### src/rtl/ccm_mem_arbiter_pkg.sv
// Shared definitions for the CCM memory arbiter: FSM encoding, command
// field positions, error code values and requester indices.
package ccm_mem_arbiter_pkg;

  // Arbiter FSM states, 2-bit encoding.
  typedef enum logic [1:0] {
    ST_IDLE  = 2'd0,
    ST_GRANT = 2'd1,
    ST_ISSUE = 2'd2,
    ST_BUSY  = 2'd3
  } arb_state_e;

  // Command word layout: bit3 = write, bits2:0 = beats-1.
  localparam int CMD_W         = 4;
  localparam int ADDR_W        = 32;
  localparam int CMD_WR_BIT    = 3;
  localparam int CMD_BEATS_MSB = 2;
  localparam int CMD_BEATS_LSB = 0;
  localparam int BEAT_CNT_W    = 4;

  // Sticky error code bits.
  localparam logic [1:0] ERR_NONE    = 2'b00;
  localparam logic [1:0] ERR_BEAT    = 2'b01;
  localparam logic [1:0] ERR_TIMEOUT = 2'b10;

  // Requester slot indices.
  localparam int REQ_KERNEL = 0;
  localparam int REQ_FMAP   = 1;
  localparam int REQ_OUTPUT = 2;

  // Number of beats a command asks for (beats-1 field plus one).
  function automatic logic [BEAT_CNT_W-1:0] cmd_beats(input logic [CMD_W-1:0] cmd);
    return {1'b0, cmd[CMD_BEATS_MSB:CMD_BEATS_LSB]} + 4'd1;
  endfunction

endpackage

### src/rtl/ccm_mem_arbiter_if.sv
// Requester and memory buses of the CCM arbiter. The arbiter uses the
// master view; requesters and the memory model use the slave view.
interface ccm_mem_arbiter_if
  import ccm_mem_arbiter_pkg::*;
#(
  parameter int N_REQ = 3
);
  logic [N_REQ-1:0]        req;
  logic [CMD_W*N_REQ-1:0]  req_cmd;
  logic [ADDR_W*N_REQ-1:0] req_addr;
  logic [N_REQ-1:0]        sel;
  logic [N_REQ-1:0]        req_vld;
  logic [N_REQ-1:0]        req_fin;
  logic                    mem_req;
  logic [CMD_W-1:0]        mem_cmd;
  logic [ADDR_W-1:0]       mem_addr;
  logic                    mem_vld;
  logic                    mem_fin;

  modport master (
    input  req, req_cmd, req_addr, mem_vld, mem_fin,
    output sel, req_vld, req_fin, mem_req, mem_cmd, mem_addr
  );

  modport slave (
    output req, req_cmd, req_addr, mem_vld, mem_fin,
    input  sel, req_vld, req_fin, mem_req, mem_cmd, mem_addr
  );
endinterface

### src/rtl/ccm_mem_arbiter_rr_pick.sv
// Combinational round-robin selector: searches req starting one slot
// after ptr (wrapping) and returns a one-hot winner plus a valid flag.
module ccm_mem_arbiter_rr_pick #(
  parameter int N_REQ = 3,
  parameter int PW    = (N_REQ > 1) ? $clog2(N_REQ) : 1
) (
  input  logic [N_REQ-1:0] req,
  input  logic [PW-1:0]    ptr,
  output logic [N_REQ-1:0] grant,
  output logic             valid
);

  // First requesting slot at ptr+1, ptr+2, ... (mod N_REQ) wins.
  always_comb begin
    logic [PW:0]   sum;
    logic [PW-1:0] idx;
    logic          take;
    grant = {N_REQ{1'b0}};
    valid = 1'b0;
    sum   = {(PW+1){1'b0}};
    idx   = {PW{1'b0}};
    take  = 1'b0;
    for (int k = 1; k <= N_REQ; k++) begin
      sum        = {1'b0, ptr} + (PW+1)'(k);
      sum        = (sum >= (PW+1)'(N_REQ)) ? sum - (PW+1)'(N_REQ) : sum;
      idx        = sum[PW-1:0];
      take       = req[idx] & ~valid;
      grant[idx] = grant[idx] | take;
      valid      = valid | take;
    end
  end

endmodule

### src/rtl/ccm_mem_arbiter.sv
// CCM memory arbiter: round-robin grant among N_REQ requesters, one
// command strobe per burst, beat counting and a BUSY watchdog with a
// sticky error code.
module ccm_mem_arbiter
  import ccm_mem_arbiter_pkg::*;
#(
  parameter int N_REQ = 3,
  parameter int TO_W  = 10
) (
  input  logic              clk,
  input  logic              rst,
  ccm_mem_arbiter_if.master bus,
  input  logic [TO_W-1:0]   cfg_timeout,
  input  logic              err_clr,
  output logic [1:0]        err_code
);

  localparam int PW = (N_REQ > 1) ? $clog2(N_REQ) : 1;
  localparam logic [PW-1:0] PTR_INIT = PW'(N_REQ - 1);

  arb_state_e              state_r, state_s;
  logic [PW-1:0]           ptr_r, ptr_s;
  logic [N_REQ-1:0]        sel_r, sel_s;
  logic                    mem_req_r, mem_req_s;
  logic [CMD_W-1:0]        mem_cmd_r, mem_cmd_s;
  logic [ADDR_W-1:0]       mem_addr_r, mem_addr_s;
  logic [BEAT_CNT_W-1:0]   beat_r, beat_s, beat_inc_s;
  logic [TO_W-1:0]         wdog_r, wdog_s;
  logic [TO_W:0]           wdog_inc_s;
  logic [1:0]              err_r, err_s, err_set_s;
  logic                    timeout_s;
  logic [N_REQ-1:0]        pick_grant_s;
  logic                    pick_valid_s;
  logic [CMD_W-1:0]        win_cmd_s;
  logic [ADDR_W-1:0]       win_addr_s;
  logic [PW-1:0]           win_idx_s;

  ccm_mem_arbiter_rr_pick #(.N_REQ(N_REQ), .PW(PW)) u_rr_pick (
    .req   (bus.req),
    .ptr   (ptr_r),
    .grant (pick_grant_s),
    .valid (pick_valid_s)
  );

  // Command, address and index of the currently granted requester.
  always_comb begin
    win_cmd_s  = {CMD_W{1'b0}};
    win_addr_s = {ADDR_W{1'b0}};
    win_idx_s  = {PW{1'b0}};
    for (int i = 0; i < N_REQ; i++) begin
      win_cmd_s  = win_cmd_s  | (sel_r[i] ? bus.req_cmd[i*CMD_W +: CMD_W]    : {CMD_W{1'b0}});
      win_addr_s = win_addr_s | (sel_r[i] ? bus.req_addr[i*ADDR_W +: ADDR_W] : {ADDR_W{1'b0}});
      win_idx_s  = win_idx_s  | (sel_r[i] ? PW'(i) : {PW{1'b0}});
    end
  end

  // Saturating beat count including this cycle's beat; watchdog including this cycle.
  always_comb begin
    beat_inc_s = (beat_r == {BEAT_CNT_W{1'b1}}) ? beat_r : beat_r + {{(BEAT_CNT_W-1){1'b0}}, bus.mem_vld};
    wdog_inc_s = {1'b0, wdog_r} + {{TO_W{1'b0}}, 1'b1};
    timeout_s  = (cfg_timeout != {TO_W{1'b0}}) && (wdog_inc_s == {1'b0, cfg_timeout});
  end

  // Next-state and next-register logic. MEM_FIN beats the watchdog when both occur together.
  always_comb begin
    state_s    = state_r;
    ptr_s      = ptr_r;
    sel_s      = sel_r;
    mem_req_s  = 1'b0;
    mem_cmd_s  = mem_cmd_r;
    mem_addr_s = mem_addr_r;
    beat_s     = beat_r;
    wdog_s     = wdog_r;
    err_set_s  = ERR_NONE;
    case (state_r)
      ST_IDLE: begin
        if (pick_valid_s) begin
          sel_s   = pick_grant_s;
          state_s = ST_GRANT;
        end else begin
          sel_s   = {N_REQ{1'b0}};
          state_s = ST_IDLE;
        end
      end
      ST_GRANT: begin
        mem_cmd_s  = win_cmd_s;
        mem_addr_s = win_addr_s;
        beat_s     = {BEAT_CNT_W{1'b0}};
        wdog_s     = {TO_W{1'b0}};
        state_s    = ST_ISSUE;
      end
      ST_ISSUE: begin
        mem_req_s = 1'b1;
        state_s   = ST_BUSY;
      end
      ST_BUSY: begin
        beat_s = beat_inc_s;
        wdog_s = wdog_inc_s[TO_W-1:0];
        if (bus.mem_fin) begin
          err_set_s = (beat_inc_s != cmd_beats(mem_cmd_r)) ? ERR_BEAT : ERR_NONE;
          sel_s     = {N_REQ{1'b0}};
          ptr_s     = win_idx_s;
          state_s   = ST_IDLE;
        end else if (timeout_s) begin
          err_set_s = ERR_TIMEOUT;
          sel_s     = {N_REQ{1'b0}};
          ptr_s     = win_idx_s;
          state_s   = ST_IDLE;
        end else begin
          state_s = ST_BUSY;
        end
      end
      default: begin
        sel_s   = {N_REQ{1'b0}};
        state_s = ST_IDLE;
      end
    endcase
    // A bit being set this cycle survives a simultaneous clear.
    err_s = (err_clr ? ERR_NONE : err_r) | err_set_s;
  end

  // FSM state register.
  always_ff @(posedge clk or posedge rst) begin
    if (rst) begin
      state_r <= ST_IDLE;
    end else begin
      state_r <= state_s;
    end
  end

  // Datapath and output registers.
  always_ff @(posedge clk or posedge rst) begin
    if (rst) begin
      ptr_r      <= PTR_INIT;
      sel_r      <= {N_REQ{1'b0}};
      mem_req_r  <= 1'b0;
      mem_cmd_r  <= {CMD_W{1'b0}};
      mem_addr_r <= {ADDR_W{1'b0}};
      beat_r     <= {BEAT_CNT_W{1'b0}};
      wdog_r     <= {TO_W{1'b0}};
      err_r      <= ERR_NONE;
    end else begin
      ptr_r      <= ptr_s;
      sel_r      <= sel_s;
      mem_req_r  <= mem_req_s;
      mem_cmd_r  <= mem_cmd_s;
      mem_addr_r <= mem_addr_s;
      beat_r     <= beat_s;
      wdog_r     <= wdog_s;
      err_r      <= err_s;
    end
  end

  assign bus.sel      = sel_r;
  assign bus.mem_req  = mem_req_r;
  assign bus.mem_cmd  = mem_cmd_r;
  assign bus.mem_addr = mem_addr_r;
  assign bus.req_vld  = {N_REQ{bus.mem_vld}} & sel_r;
  assign bus.req_fin  = {N_REQ{bus.mem_fin}} & sel_r;
  assign err_code     = err_r;

endmodule

### src/flat_wrapper.sv
// flat-port wrapper written by rule: the top's interface ports become plain ports
module ccm_mem_arbiter_flat import ccm_mem_arbiter_pkg::*;
#(
  parameter int N_REQ = 3,
  parameter int TO_W  = 10
)
  (clk, rst, cfg_timeout, err_clr, err_code, bus_req, bus_req_cmd, bus_req_addr, bus_mem_vld, bus_mem_fin, bus_sel, bus_req_vld, bus_req_fin, bus_mem_req, bus_mem_cmd, bus_mem_addr);
  ccm_mem_arbiter_if #(.N_REQ(N_REQ)) bus_i ();
  input  logic clk;
  input  logic rst;
  input  logic [TO_W-1:0] cfg_timeout;
  input  logic err_clr;
  output logic [1:0] err_code;
  input wire logic [$bits(bus_i.req)-1:0] bus_req;
  input wire logic [$bits(bus_i.req_cmd)-1:0] bus_req_cmd;
  input wire logic [$bits(bus_i.req_addr)-1:0] bus_req_addr;
  input wire logic [$bits(bus_i.mem_vld)-1:0] bus_mem_vld;
  input wire logic [$bits(bus_i.mem_fin)-1:0] bus_mem_fin;
  output wire logic [$bits(bus_i.sel)-1:0] bus_sel;
  output wire logic [$bits(bus_i.req_vld)-1:0] bus_req_vld;
  output wire logic [$bits(bus_i.req_fin)-1:0] bus_req_fin;
  output wire logic [$bits(bus_i.mem_req)-1:0] bus_mem_req;
  output wire logic [$bits(bus_i.mem_cmd)-1:0] bus_mem_cmd;
  output wire logic [$bits(bus_i.mem_addr)-1:0] bus_mem_addr;
  assign bus_i.req = bus_req;
  assign bus_i.req_cmd = bus_req_cmd;
  assign bus_i.req_addr = bus_req_addr;
  assign bus_i.mem_vld = bus_mem_vld;
  assign bus_i.mem_fin = bus_mem_fin;
  assign bus_sel = bus_i.sel;
  assign bus_req_vld = bus_i.req_vld;
  assign bus_req_fin = bus_i.req_fin;
  assign bus_mem_req = bus_i.mem_req;
  assign bus_mem_cmd = bus_i.mem_cmd;
  assign bus_mem_addr = bus_i.mem_addr;
  ccm_mem_arbiter #(.N_REQ(N_REQ), .TO_W(TO_W)) u_core (.clk(clk), .rst(rst), .bus(bus_i), .cfg_timeout(cfg_timeout), .err_clr(err_clr), .err_code(err_code));
endmodule
### config.mk
export PLATFORM = ihp-sg13g2
export DESIGN_NAME = ccm_mem_arbiter_flat
export DESIGN_NICKNAME = d
export VERILOG_FILES = /design/src/rtl/ccm_mem_arbiter_pkg.sv /design/src/rtl/ccm_mem_arbiter_if.sv /design/src/rtl/ccm_mem_arbiter_rr_pick.sv /design/src/rtl/ccm_mem_arbiter.sv /design/src/flat_wrapper.sv
export SDC_FILE = /design/constraint.sdc
export NUM_CORES = 1
export LEC_CHECK = 0
export BUFFER_PORTS_ARGS = -buffer_cell sg13g2_buf_2
export CORE_MARGIN = 30
export CORE_UTILIZATION = 40
export CTS_CLUSTER_SIZE = 8
export DETAILED_ROUTE_END_ITERATION = 16
export HOLD_SLACK_MARGIN = 0.08
export PLACE_DENSITY = 0.79
export SETUP_SLACK_MARGIN = 0.05
export SLEW_MARGIN = 20
export SYNTH_ARGS = -nofsm -noshare
export SYNTH_HDL_FRONTEND = slang
export SYNTH_SLANG_ARGS = --single-unit
### constraint.sdc
create_clock -name clk -period 1.55 [get_ports clk]
set_clock_uncertainty 0.2 [all_clocks]
set_input_delay 0.0775 -clock clk [delete_from_list [all_inputs] [get_ports clk]]
set_output_delay 0.0775 -clock clk [all_outputs]
set_load 0.05 [all_outputs]
==> qor.csv, run 1 <==
stage;metric;value;unit
die;Die Width;189.5;um
sta;max-fanout violation count;1;
sta;final setup margin;0.02569;ns
detailed_routing;WL final;27.79;mm
sta;minimum clock period;1.524;ns
pwr;Final Power;8.585;mW
synthesis;Netlist cell types;30;
pwr;PD cells;775.8;nW/um^2
setup_path;Crit path arrival time;1.54;ns
synthesis;mapped cell area;6704;sq um
placed_design;hpwl dp;16.83;mm
sta;Worst-Margin Slew;0.2761;ns
sta;final hold slack;0.09173;ns
clock_network;clock-pin slew on the worst setup and hold paths;0.03;ns
synthesis;sequential area share after synthesis;43.86;%
global_route;initial antenna violation count;0;
setup_path;flop-to-flop setup slack;0.03;ns
layout;Layout area overhead;65.06;%
pwr;P_leak;466.0;nW
synthesis;syn avg cell area;14.90;sq um
die;Core Region;16590;sq um
global_route;GRT Resource Usage Total;9.906;%
synthesis;commonest cells in the synthesized netlist;dfrbpq_1, nand2_1, a22oi_1, a21oi_1, a21o_1;
synthesis;top_reg_cell synth;dfrbpq_1;
setup_path;Crit. End Element;register;
layout;register area;2954;sq um
sta;setup repair after global routing missed its margin;true;
outcome;failing checks;max-fanout violations;
clock_network;TritonCTS Sinks;60;
sta;Worst slew margin;88.99;%
die;placement row count;34;
layout;share of layout cells above drive strength 1;29.18;%
synthesis;count leader, synth;dfrbpq_1;
synthesis;Post-Syn Instances;450;
sta;final cycle utilization of the critical path;98.34;%
global_route;largest net degree at the start of global routing;17;
synthesis;area leader, netlist;dfrbpq_1;
placed_design;Place WS;0.003668;ns
layout;NumNets Final;926;
clock_network;CTS tree;built;
setup_path;Worst Setup Start Kind;register;
sta;Finish-stage setup viols;0;
sta;Final Hold Fails;0;
sta;pins over their slew limit;0;
die;Starting Density;40.40;%
synthesis;Net Count, Synth;576;
detailed_routing;WL per Instance;34.65;um
setup_path;Worst Setup Path Type;register to register;
synthesis;Synth top area share;43.86;%
run;max cap viols;0;
global_route;first-pass GRT wire length;39.20;mm
layout;Multi-input gate area;3369;sq um
detailed_routing;DRT antenna net count;0;
setup_path;Crit path required time;1.56;ns
detailed_routing;drt first pass iters;5;
clock_network;clk buf depth;2;
clock_network;H-tree depth;4;
detailed_routing;routed vias/inst;6.638;
clock_network;Num CTS Buffers;17;
layout;Layout fillers;711;
worst_hold_path;Hold/Removal Path Class;register to register;
synthesis;Synth Register Bits;60;
detailed_routing;Post-route DRC;0;
setup_path;CP max FO;4;
sta;maximum clock rate;656.0;MHz
placed_design;routability cong.;0.6339;
placed_design;port buffer count;173;
die;Well Taps;0;
detailed_routing;DR vias;5324;
synthesis;synth warn;1;
detailed_routing;detailed router's first-iteration violation count;489;
clock_network;root buffer cell;buf_4;
die;die area;35900;sq um
pwr;VDD IR max;14.83;mV
global_route;GRT overflow;0;
global_route;vias in the first global route;4955;
sta;Fin Setup TNS;0;ns
synthesis;synth top area cells;dfrbpq_1, a21o_1, a22oi_1, a21oi_1, nand2_1;
die;I/O pin count;174;
layout;Antenna Cells;0;
clock_network;Worst-Skew Late Latency;0.33;ns
outcome;status;finished, violations left;
die;die height;189.5;um
==> sequential cells by signal (all words and copies together) (netlist names) <==
name,cells
u_core.bus.mem_addr,32
u_core.wdog_r,10
u_core.beat_r,4
u_core.bus.mem_cmd,4
u_core.bus.sel,3
u_core.err_code,2
u_core.ptr_r,2
u_core.state_r,2
u_core.bus.mem_req,1
==> per-layer routing <==
metal   up-vias  routed length, um  global-route usage [%]
Metal3      413              11330                   14.24
Metal1     2358                  -                       -
Metal2     2551              13200                   25.21
Metal4        2               3246                   1.586
Metal5        -                  2                       0
==> kinds of logic (layout without fill, tap and decap cells) <==
| logic type | count (synthesis) | after routing | share of synthesized area (%) |
|---|---|---|---|
| flip-flops | 60 | 60 | 43.86 |
| buffers and inverters | 62 | 414 | 7.120 |
| multiplexers | 8 | 8 | 2.166 |
| XOR/XNOR | 8 | 8 | 1.733 |
| AND/OR/NAND/NOR | 144 | 144 | 18.73 |
| AO/OA/AOI/OAI | 168 | 168 | 26.39 |
==> layout by cell type, fill, tap and decap left out, types with 7 or more instances in the layout <==
| master | Yosys | layout |
|---|---|---|
| nor2b_1 | 8 | 8 |
| buf_2 | 4 | 186 |
| dfrbpq_2 | 0 | 8 |
| nor2_1 | 11 | 10 |
| o21ai_1 | 30 | 30 |
| buf_8 | 3 | 18 |
| dlygate4sd3_1 | 0 | 123 |
| nand2b_1 | 12 | 12 |
| nand2_1 | 57 | 56 |
| a21oi_1 | 46 | 46 |
| nand3_1 | 9 | 9 |
| and2_1 | 11 | 10 |
| a22oi_1 | 49 | 49 |
| inv_1 | 20 | 21 |
| a21o_1 | 42 | 41 |
| mux2_1 | 8 | 7 |
| buf_1 | 34 | 59 |
| dfrbpq_1 | 60 | 52 |
==> where the power goes <==
group | switching [mW] | internal (mW)
Clock | 0.478 | 0.784
Combinational | 2.48 | 1.49
Sequential | 0.358 | 3.00
Total | 3.31 | 5.27
==> what timing repair did <==
action	4_1_cts	5_1_grt
resized for setup	3	36
pin swaps	3	11
setup buffers	3	9
endpoints found under the setup margin	6	31
hold buffers	124	0
gates cloned	0	0
endpoints found under the hold margin	62	0
==> final cells by class <==
| cell class | count | area share [%] |
|---|---|---|
| Clock inverter | 4 | 0.1968 |
| Inverter | 20 | 1.033 |
| Multi-Input combinational cell | 328 | 30.45 |
| Clock buffer | 17 | 3.542 |
| Timing Repair Buffer | 373 | 38.09 |
| Sequential cell | 60 | 26.69 |
==> metrics by stage <==
stage               std cells  area, sq um  utilization, %
detailed placement        646         8395           50.59
floorplan                 450         6706               -
global placement          646         8395           50.59
CTS                       794        10880           65.54
global route              802        11070           66.68
finish                    802        11070           66.68
==> path summary, 6_finish.rpt <==
check | start | cells after the start | end
max | u_core.wdog_r[2] | 9 | u_core.ptr_r[0]
min | u_core.err_code[1] | 2 | u_core.err_code[1]
min in group asynchronous | rst | 3 | u_core.bus.mem_cmd[2]
min reg2reg | u_core.err_code[1] | 2 | u_core.err_code[1]
max in group asynchronous | rst | 5 | u_core.bus.mem_addr[2]
max reg2reg | u_core.wdog_r[2] | 9 | u_core.ptr_r[0]
==> critical path, cell delays in order, from the launching register on <==
cell and delay, ns:
dfrbpq_1 0.18, nand3_1 0.12, buf_2 0.12, buf_8 0.08
nor3_2 0.10, mux2_2 0.24, buf_2 0.10, nor4_2 0.10
and2_1 0.13, o21ai_1 0.06
Note: power is estimated with default switching activity, not from simulation.
==> run 2, diff against run 1 <==
--- a/config.mk
+++ b/config.mk
@@ -6,13 +6,13 @@
 export NUM_CORES = 1
 export LEC_CHECK = 0
 export BUFFER_PORTS_ARGS = -buffer_cell sg13g2_buf_2
+export CAP_MARGIN = 20
 export CORE_MARGIN = 30
 export CORE_UTILIZATION = 40
 export CTS_CLUSTER_SIZE = 8
 export DETAILED_ROUTE_END_ITERATION = 16
-export HOLD_SLACK_MARGIN = 0.08
 export PLACE_DENSITY = 0.79
-export SETUP_SLACK_MARGIN = 0.05
+export SETUP_SLACK_MARGIN = 0.02
 export SLEW_MARGIN = 20
 export SYNTH_ARGS = -nofsm -noshare
 export SYNTH_HDL_FRONTEND = slang
==> run 2 against run 1 <==
  * The flow still finishes with violations (max-fanout violations)
  * Final area is 1.7% lower
  * Utilization is 1.1 points lower
  * Register-to-register slack better by 0.05 ns
  * Die area did not move
  * Maximum frequency grew 3.2%
  * Non-clock buffer count shrank 9
  * Sequential share of layout area grew 0.38 points
  * Flip-flop and latch count unchanged
  * Setup slack gained 0.047 ns
  * Count of clock-buffer cells in the layout unchanged
  * Largest power group unchanged
  * Highest routed layer unchanged
==> qor.csv, run 2 (synthesis gave the netlist of run 1 again) <==
stage;metric;value;unit
outcome;status;finished, violations left;
outcome;failing checks;max-fanout violations;
die;Die Width;189.5;um
global_route;GRT Resource Usage Total;9.687;%
worst_hold_path;hold wc startpoint;cfg_timeout[0];
pwr;clock share of power;14.5;%
setup_path;most frequent CP cell;o21ai_1;
worst_hold_path;Hold Path End;u_core.err_code[1];
pwr;power share of the combinational group;47.1;%
detailed_routing;routed wl Metal3;11.31;mm
detailed_routing;WL per Instance;34.65;um
setup_path;Buf/Inv on CP;2;
setup_path;Crit. End Element;register;
layout;Antenna Cells;0;
setup_path;CP max stage cell;dfrbpq_1;
sta;final hold slack;0.0005101;ns
sta;Final Hold Fails;0;
pwr;register share of total power;38.3;%
detailed_routing;detailed router's first-iteration violation count;540;
pwr;Final Power;8.676;mW
setup_path;max incr delay on CP;0.22;ns
clock_network;root buffer cell;buf_4;
setup_path;family with the most delay on the worst path;compound AO/OA/AOI/OAI gates;
clock_network;clk buf depth;2;
setup_path;flop-to-flop setup slack;0.07;ns
layout;most frequent cells in the layout;buf_2, dlygate4sd3_1, buf_1;
global_route;initial antenna violation count;0;
setup_path;r2r worst-path depth;8;
setup_path;Crit path required time;1.55;ns
worst_hold_path;Hold/Removal Path Class;primary input to register;
clock_network;CTS tree;built;
die;placement row count;34;
detailed_routing;WL final;27.48;mm
layout;Finished Cell Area;10880;sq um
die;die height;189.5;um
setup_path;RR Startpoint;u_core.wdog_r[7];
clock_network;H-tree depth;4;
detailed_routing;routed vias/inst;6.570;
sta;Worst slew margin;89.51;%
sta;max-fanout violation count;1;
die;Core Region;16590;sq um
setup_path;CP max FO;6;
clock_network;Num CTS Buffers;17;
detailed_routing;WL Metal2;13.25;mm
detailed_routing;drt first pass iters;5;
setup_path;Worst Setup Start Kind;register;
sta;Worst-Margin Slew;0.2631;ns
layout;share of layout cells above drive strength 1;27.99;%
global_route;largest net degree at the start of global routing;17;
pwr;Switch Pwr;3.322;mW
setup_path;Crit path arrival time;1.48;ns
global_route;first-pass GRT wire length;38.40;mm
layout;Layout area overhead;62.27;%
run;max cap viols;0;
detailed_routing;DRT antenna net count;0;
die;Starting Density;40.40;%
clock_network;clock-pin slew on the worst setup and hold paths;0.03;ns
sta;pins over their slew limit;0;
pwr;PD cells;797.5;nW/um^2
die;I/O pin count;174;
clock_network;TritonCTS Sinks;60;
layout;Largest register FFs;32;
detailed_routing;Post-route DRC;0;
setup_path;worst path cell trace;nand3_1 > nor4_2 > o21ai_1 > a221oi_1 > buf_2 > buf_1 > a22oi_1 > o21ai_1;
layout;Finished Core Util;65.56;%
placed_design;routability cong.;0.6339;
sta;Finish-stage setup viols;0;
die;Well Taps;0;
placed_design;port buffer count;173;
sta;minimum clock period;1.477;ns
layout;commonest non-fill, non-tap cell in the layout;buf_2;
placed_design;Placed Area;8395;sq um
setup_path;Worst Setup Path Type;register to register;
layout;NumNets Final;917;
clock_network;Worst-Skew Late Latency;0.33;ns
setup_path;FF-to-FF End;u_core.ptr_r[1];
pwr;VDD IR max;12.37;mV
sta;final cycle utilization of the critical path;95.31;%
detailed_routing;DR WL Metal4;2.894;mm
pwr;sw frac;38.29;%
pwr;P_leak;471.3;nW
global_route;vias in the first global route;4926;
detailed_routing;DR vias;5210;
worst_hold_path;hold depth;7;
placed_design;hpwl dp;16.83;mm
sta;maximum clock rate;676.9;MHz
global_route;GRT overflow;0;
pwr;cell internal pwr;5.354;mW
die;die area;35900;sq um
==> run 2: worst reg2reg max path: cells and delay by family, from the launching register on <==
family | cells | stage delay, ns
compound gates | 4 | 0.35
simple gates | 2 | 0.35
flops | 1 | 0.22
buf+inv | 2 | 0.22
==> run 2: power by group through the flow <==
stage               registers (mW)  clock network (mW)  logic (mW)
floorplan                     3.94                   0        1.64
global placement              3.27                   0        3.28
detailed placement            3.30                   0        3.36
CTS                           3.28                1.25        3.80
global route                  3.37                1.33        4.32
finish                        3.33                1.26        4.09
==> run 2: through the flow <==
stage	std cells	setup WS, ns	TNS [ns]
6_report	793	0.07266	0
5_1_grt	793	-0.01850	-0.04422
4_1_cts	786	0.03950	0
3_5_place_dp	646	0.003668	0
3_3_place_gp	646	0.04896	0
2_1_floorplan	450	0.05037	0
==> run 2: area by class of cell <==
| cell class | instances | area (sq um) |
|---|---|---|
| repair buffers | 364 | 4064 |
| clock inverters | 4 | 21.77 |
| inverters | 20 | 110.7 |
| clock buffers | 17 | 391.9 |
| fillers | 733 | 5715 |
| flip-flops and latches | 60 | 2945 |
| multi-input cells | 328 | 3346 |
==> run 2: metal layers <==
layer / up-vias / GRT usage (%) / part of all wire [%]
Metal1: 2343 / - / -
Metal2: 2462 / 24.84 / 48
Metal3: 400 / 13.93 / 41
Metal4: 5 / 1.353 / 11
Metal5: - / 0 / 0.087
==> run 2: repair_timing <==
| item | CTS | global route |
|---|---|---|
| endpoints found under the hold margin | 59 | 0 |
| gates resized for setup | 3 | 21 |
| gates cloned | 0 | 0 |
| pin swaps | 1 | 5 |
| setup buffers | 2 | 7 |
| hold buffers | 117 | 0 |
| endpoints found under the setup margin | 6 | 35 |
==> run 2: worst max path at each step <==
stage | startpoint | to | depth (start not counted)
2_1_floorplan | u_core.wdog_r[2] | u_core.bus.sel[1] | 8
3_3_place_gp | u_core.wdog_r[2] | u_core.bus.sel[1] | 7
3_5_place_dp | u_core.wdog_r[1] | u_core.state_r[1] | 7
4_1_cts | u_core.bus.sel[1] | u_core.bus.mem_addr[17] | 6
5_1_grt | u_core.wdog_r[7] | u_core.bus.sel[1] | 7
6_report | u_core.wdog_r[7] | u_core.ptr_r[1] | 8
==> run 3, diff against run 2 <==
--- a/config.mk
+++ b/config.mk
@@ -11,7 +11,7 @@
 export CORE_UTILIZATION = 40
 export CTS_CLUSTER_SIZE = 8
 export DETAILED_ROUTE_END_ITERATION = 16
-export PLACE_DENSITY = 0.79
+export PLACE_DENSITY = 0.76
 export SETUP_SLACK_MARGIN = 0.02
 export SLEW_MARGIN = 20
 export SYNTH_ARGS = -nofsm -noshare
==> constraint.sdc (replaced) <==
create_clock -name clk -period 1.79 [get_ports clk]
set_clock_uncertainty 0.2 [all_clocks]
set_input_delay 0.0895 -clock clk [delete_from_list [all_inputs] [get_ports clk]]
set_output_delay 0.0895 -clock clk [all_outputs]
set_load 0.05 [all_outputs]
==> run 3 against run 2 <==
  * The run still ends with max-fanout violations unresolved
  * Clock power shrank 15%
  * Power fell by 17%
  * Hold slack gained 0.050 ns
  * Final cell count decreased by 6.2%
  * Die area is the same
  * Largest power group unchanged
==> qor.csv, run 3 (synthesis gave the netlist of run 1 again) <==
stage;metric;value;unit
detailed_routing;drt first pass iters;4;
die;Starting Density;40.40;%
placed_design;port buffer count;173;
die;Core Region;16590;sq um
layout;register area;2939;sq um
layout;Layout fillers;853;
detailed_routing;DRT antenna net count;0;
layout;Largest register FFs;32;
detailed_routing;WL per Instance;31.10;um
pwr;P_leak;489.5;nW
layout;Antenna Cells;0;
setup_path;Buf/Inv on CP;1;
clock_network;clock-pin slew on the worst setup and hold paths;0.03;ns
pwr;VDD IR max;8.312;mV
sta;final setup margin;0.1239;ns
layout;most frequent cells in the layout;buf_2, dlygate4sd3_1, dfrbpq_1;
pwr;register share of total power;39.4;%
worst_hold_path;hold depth;5;
pwr;PD cells;713.8;nW/um^2
pwr;cell internal pwr;4.579;mW
global_route;GRT Resource Usage Total;8.368;%
detailed_routing;DR vias;4600;
pwr;clock share of power;14.7;%
sta;setup repair after global routing missed its margin;false;
layout;Multi-input gate area;3291;sq um
worst_hold_path;Hold Path End;u_core.bus.sel[0];
setup_path;Worst Setup Path Type;register to register;
placed_design;hpwl dp;16.80;mm
die;die area;35900;sq um
sta;Worst-Margin Slew;0.3732;ns
outcome;status;finished, violations left;
die;die height;189.5;um
run;max cap viols;0;
setup_path;Worst Setup Start Kind;register;
setup_path;max incr delay on CP;0.35;ns
die;Well Taps;0;
setup_path;CP max FO;7;
setup_path;family with the most delay on the worst path;simple AND/OR/NAND/NOR gates;
clock_network;clk buf depth;2;
detailed_routing;WL final;23.14;mm
global_route;initial antenna violation count;0;
setup_path;Crit path arrival time;1.66;ns
global_route;GRT overflow;0;
die;placement row count;34;
sta;pins over their slew limit;0;
setup_path;Crit. End Element;register;
clock_network;root buffer cell;buf_4;
setup_path;CP max stage cell;nor4_1;
pwr;sw frac;36.76;%
layout;commonest non-fill, non-tap cell in the layout;buf_2;
clock_network;CTS tree;built;
setup_path;worst path cell trace;buf_1 > and3_1 > nor4_1 > nor4_1 > nor3_1 > and2_1 > o21ai_1;
placed_design;Place WS;0.07094;ns
setup_path;most frequent CP cell;nor4_1;
placed_design;routability cong.;0.6428;
pwr;power share of the combinational group;45.8;%
clock_network;H-tree depth;4;
layout;Layout area overhead;51.31;%
setup_path;flop-to-flop setup slack;0.12;ns
detailed_routing;detailed router's first-iteration violation count;347;
sta;Final Hold Fails;0;
sta;Fin Setup TNS;0;ns
die;Die Width;189.5;um
sta;Finish-stage setup viols;0;
worst_hold_path;hold wc startpoint;bus_req[0];
detailed_routing;Post-route DRC;0;
die;I/O pin count;174;
setup_path;RR Startpoint;u_core.wdog_r[0];
pwr;Switch Pwr;2.662;mW
setup_path;Crit path required time;1.78;ns
detailed_routing;routed vias/inst;6.183;
clock_network;TritonCTS Sinks;60;
worst_hold_path;Hold/Removal Path Class;primary input to register;
sta;Worst slew margin;85.11;%
sta;maximum clock rate;600.2;MHz
sta;max-fanout violation count;1;
layout;share of layout cells above drive strength 1;27.15;%
sta;final cycle utilization of the critical path;93.08;%
global_route;first-pass GRT wire length;33.35;mm
setup_path;r2r worst-path depth;7;
setup_path;FF-to-FF End;u_core.bus.sel[1];
sta;minimum clock period;1.666;ns
layout;NumNets Final;868;
outcome;failing checks;max-fanout violations;
clock_network;Worst-Skew Late Latency;0.33;ns
global_route;vias in the first global route;4482;
global_route;largest net degree at the start of global routing;17;
clock_network;Num CTS Buffers;17;
==> run 3: cell types whose count changed in the layout (fill, tap and decap cells not counted), moves of 3 or more <==
cell	before	now
buf_1	59	50
buf_2	186	179
nor4_1	8	11
dfrbpq_2	3	0
dfrbpq_1	57	60
nor4_2	4	1
dlygate4sd3_1	117	85
==> run 3: power by group through the flow <==
stage	registers [mW]	logic, mW	clock network (mW)
after global placement	2.84	2.81	0
final	2.86	3.32	1.07
after floorplan	3.41	1.42	0
after detailed placement	2.87	2.87	0
after CTS	2.85	3.24	1.09
after global routing	2.91	3.55	1.15
==> run 3: per-layer routing <==
layer,global-route usage [%],up-vias,wire (um)
Metal1,-,2237,-
Metal2,21.14,2142,11620
Metal3,13.07,218,10300
Metal4,0.1599,3,1211
Metal5,0,-,2
==> run 3: how the worst max path moves through the flow <==
| stage | cells after the start | end | from |
|---|---|---|---|
| 3_3_place_gp | 7 | u_core.ptr_r[0] | u_core.wdog_r[1] |
| 4_1_cts | 7 | u_core.bus.mem_addr[3] | u_core.state_r[1] |
| 5_1_grt | 7 | u_core.bus.mem_addr[26] | u_core.state_r[1] |
| 6_report | 7 | u_core.bus.sel[1] | u_core.wdog_r[0] |
| 2_1_floorplan | 1 | u_core.beat_r[0] | rst |
| 3_5_place_dp | 6 | u_core.bus.sel[1] | u_core.wdog_r[1] |
==> run 3: stage by stage <==
| step | util (%) | power (mW) | area, sq um | instances | hold slack (ns) |
|---|---|---|---|---|---|
| finish | 61.13 | 7.241 | 10140 | 744 | 0.05016 |
| global route | 61.13 | 7.606 | 10140 | 744 | 0.05294 |
| CTS | 60.88 | 7.187 | 10100 | 741 | 0.02293 |
| detailed placement | 50.02 | 5.738 | 8301 | 635 | 0.1008 |
| global placement | 50.02 | 5.651 | 8301 | 635 | 0.09832 |
| floorplan | - | 4.835 | 6704 | 450 | 0.01377 |
==> run 3: final cells by class <==
| cell class | count | area share [%] |
|---|---|---|
| Timing Repair Buffer | 315 | 33.41 |
| Inverter | 20 | 1.091 |
| Sequential cell | 60 | 28.98 |
| Multi-Input combinational cell | 328 | 32.45 |
| Clock inverter | 4 | 0.2146 |
| Clock buffer | 17 | 3.863 |
==> run 3: worst reg2reg max path: stages, from the launching register on <==
cell	delay, ns
dfrbpq_1	0.18
buf_1	0.14
and3_1	0.22
nor4_1	0.08
nor4_1	0.35
nor3_1	0.15
and2_1	0.14
o21ai_1	0.09
==> run 3: what timing repair did <==
item	CTS	global route
hold buffers	85	0
setup buffers	0	3
setup endpoints to repair	0	36
endpoints found under the hold margin	54	0
resized for setup	0	5
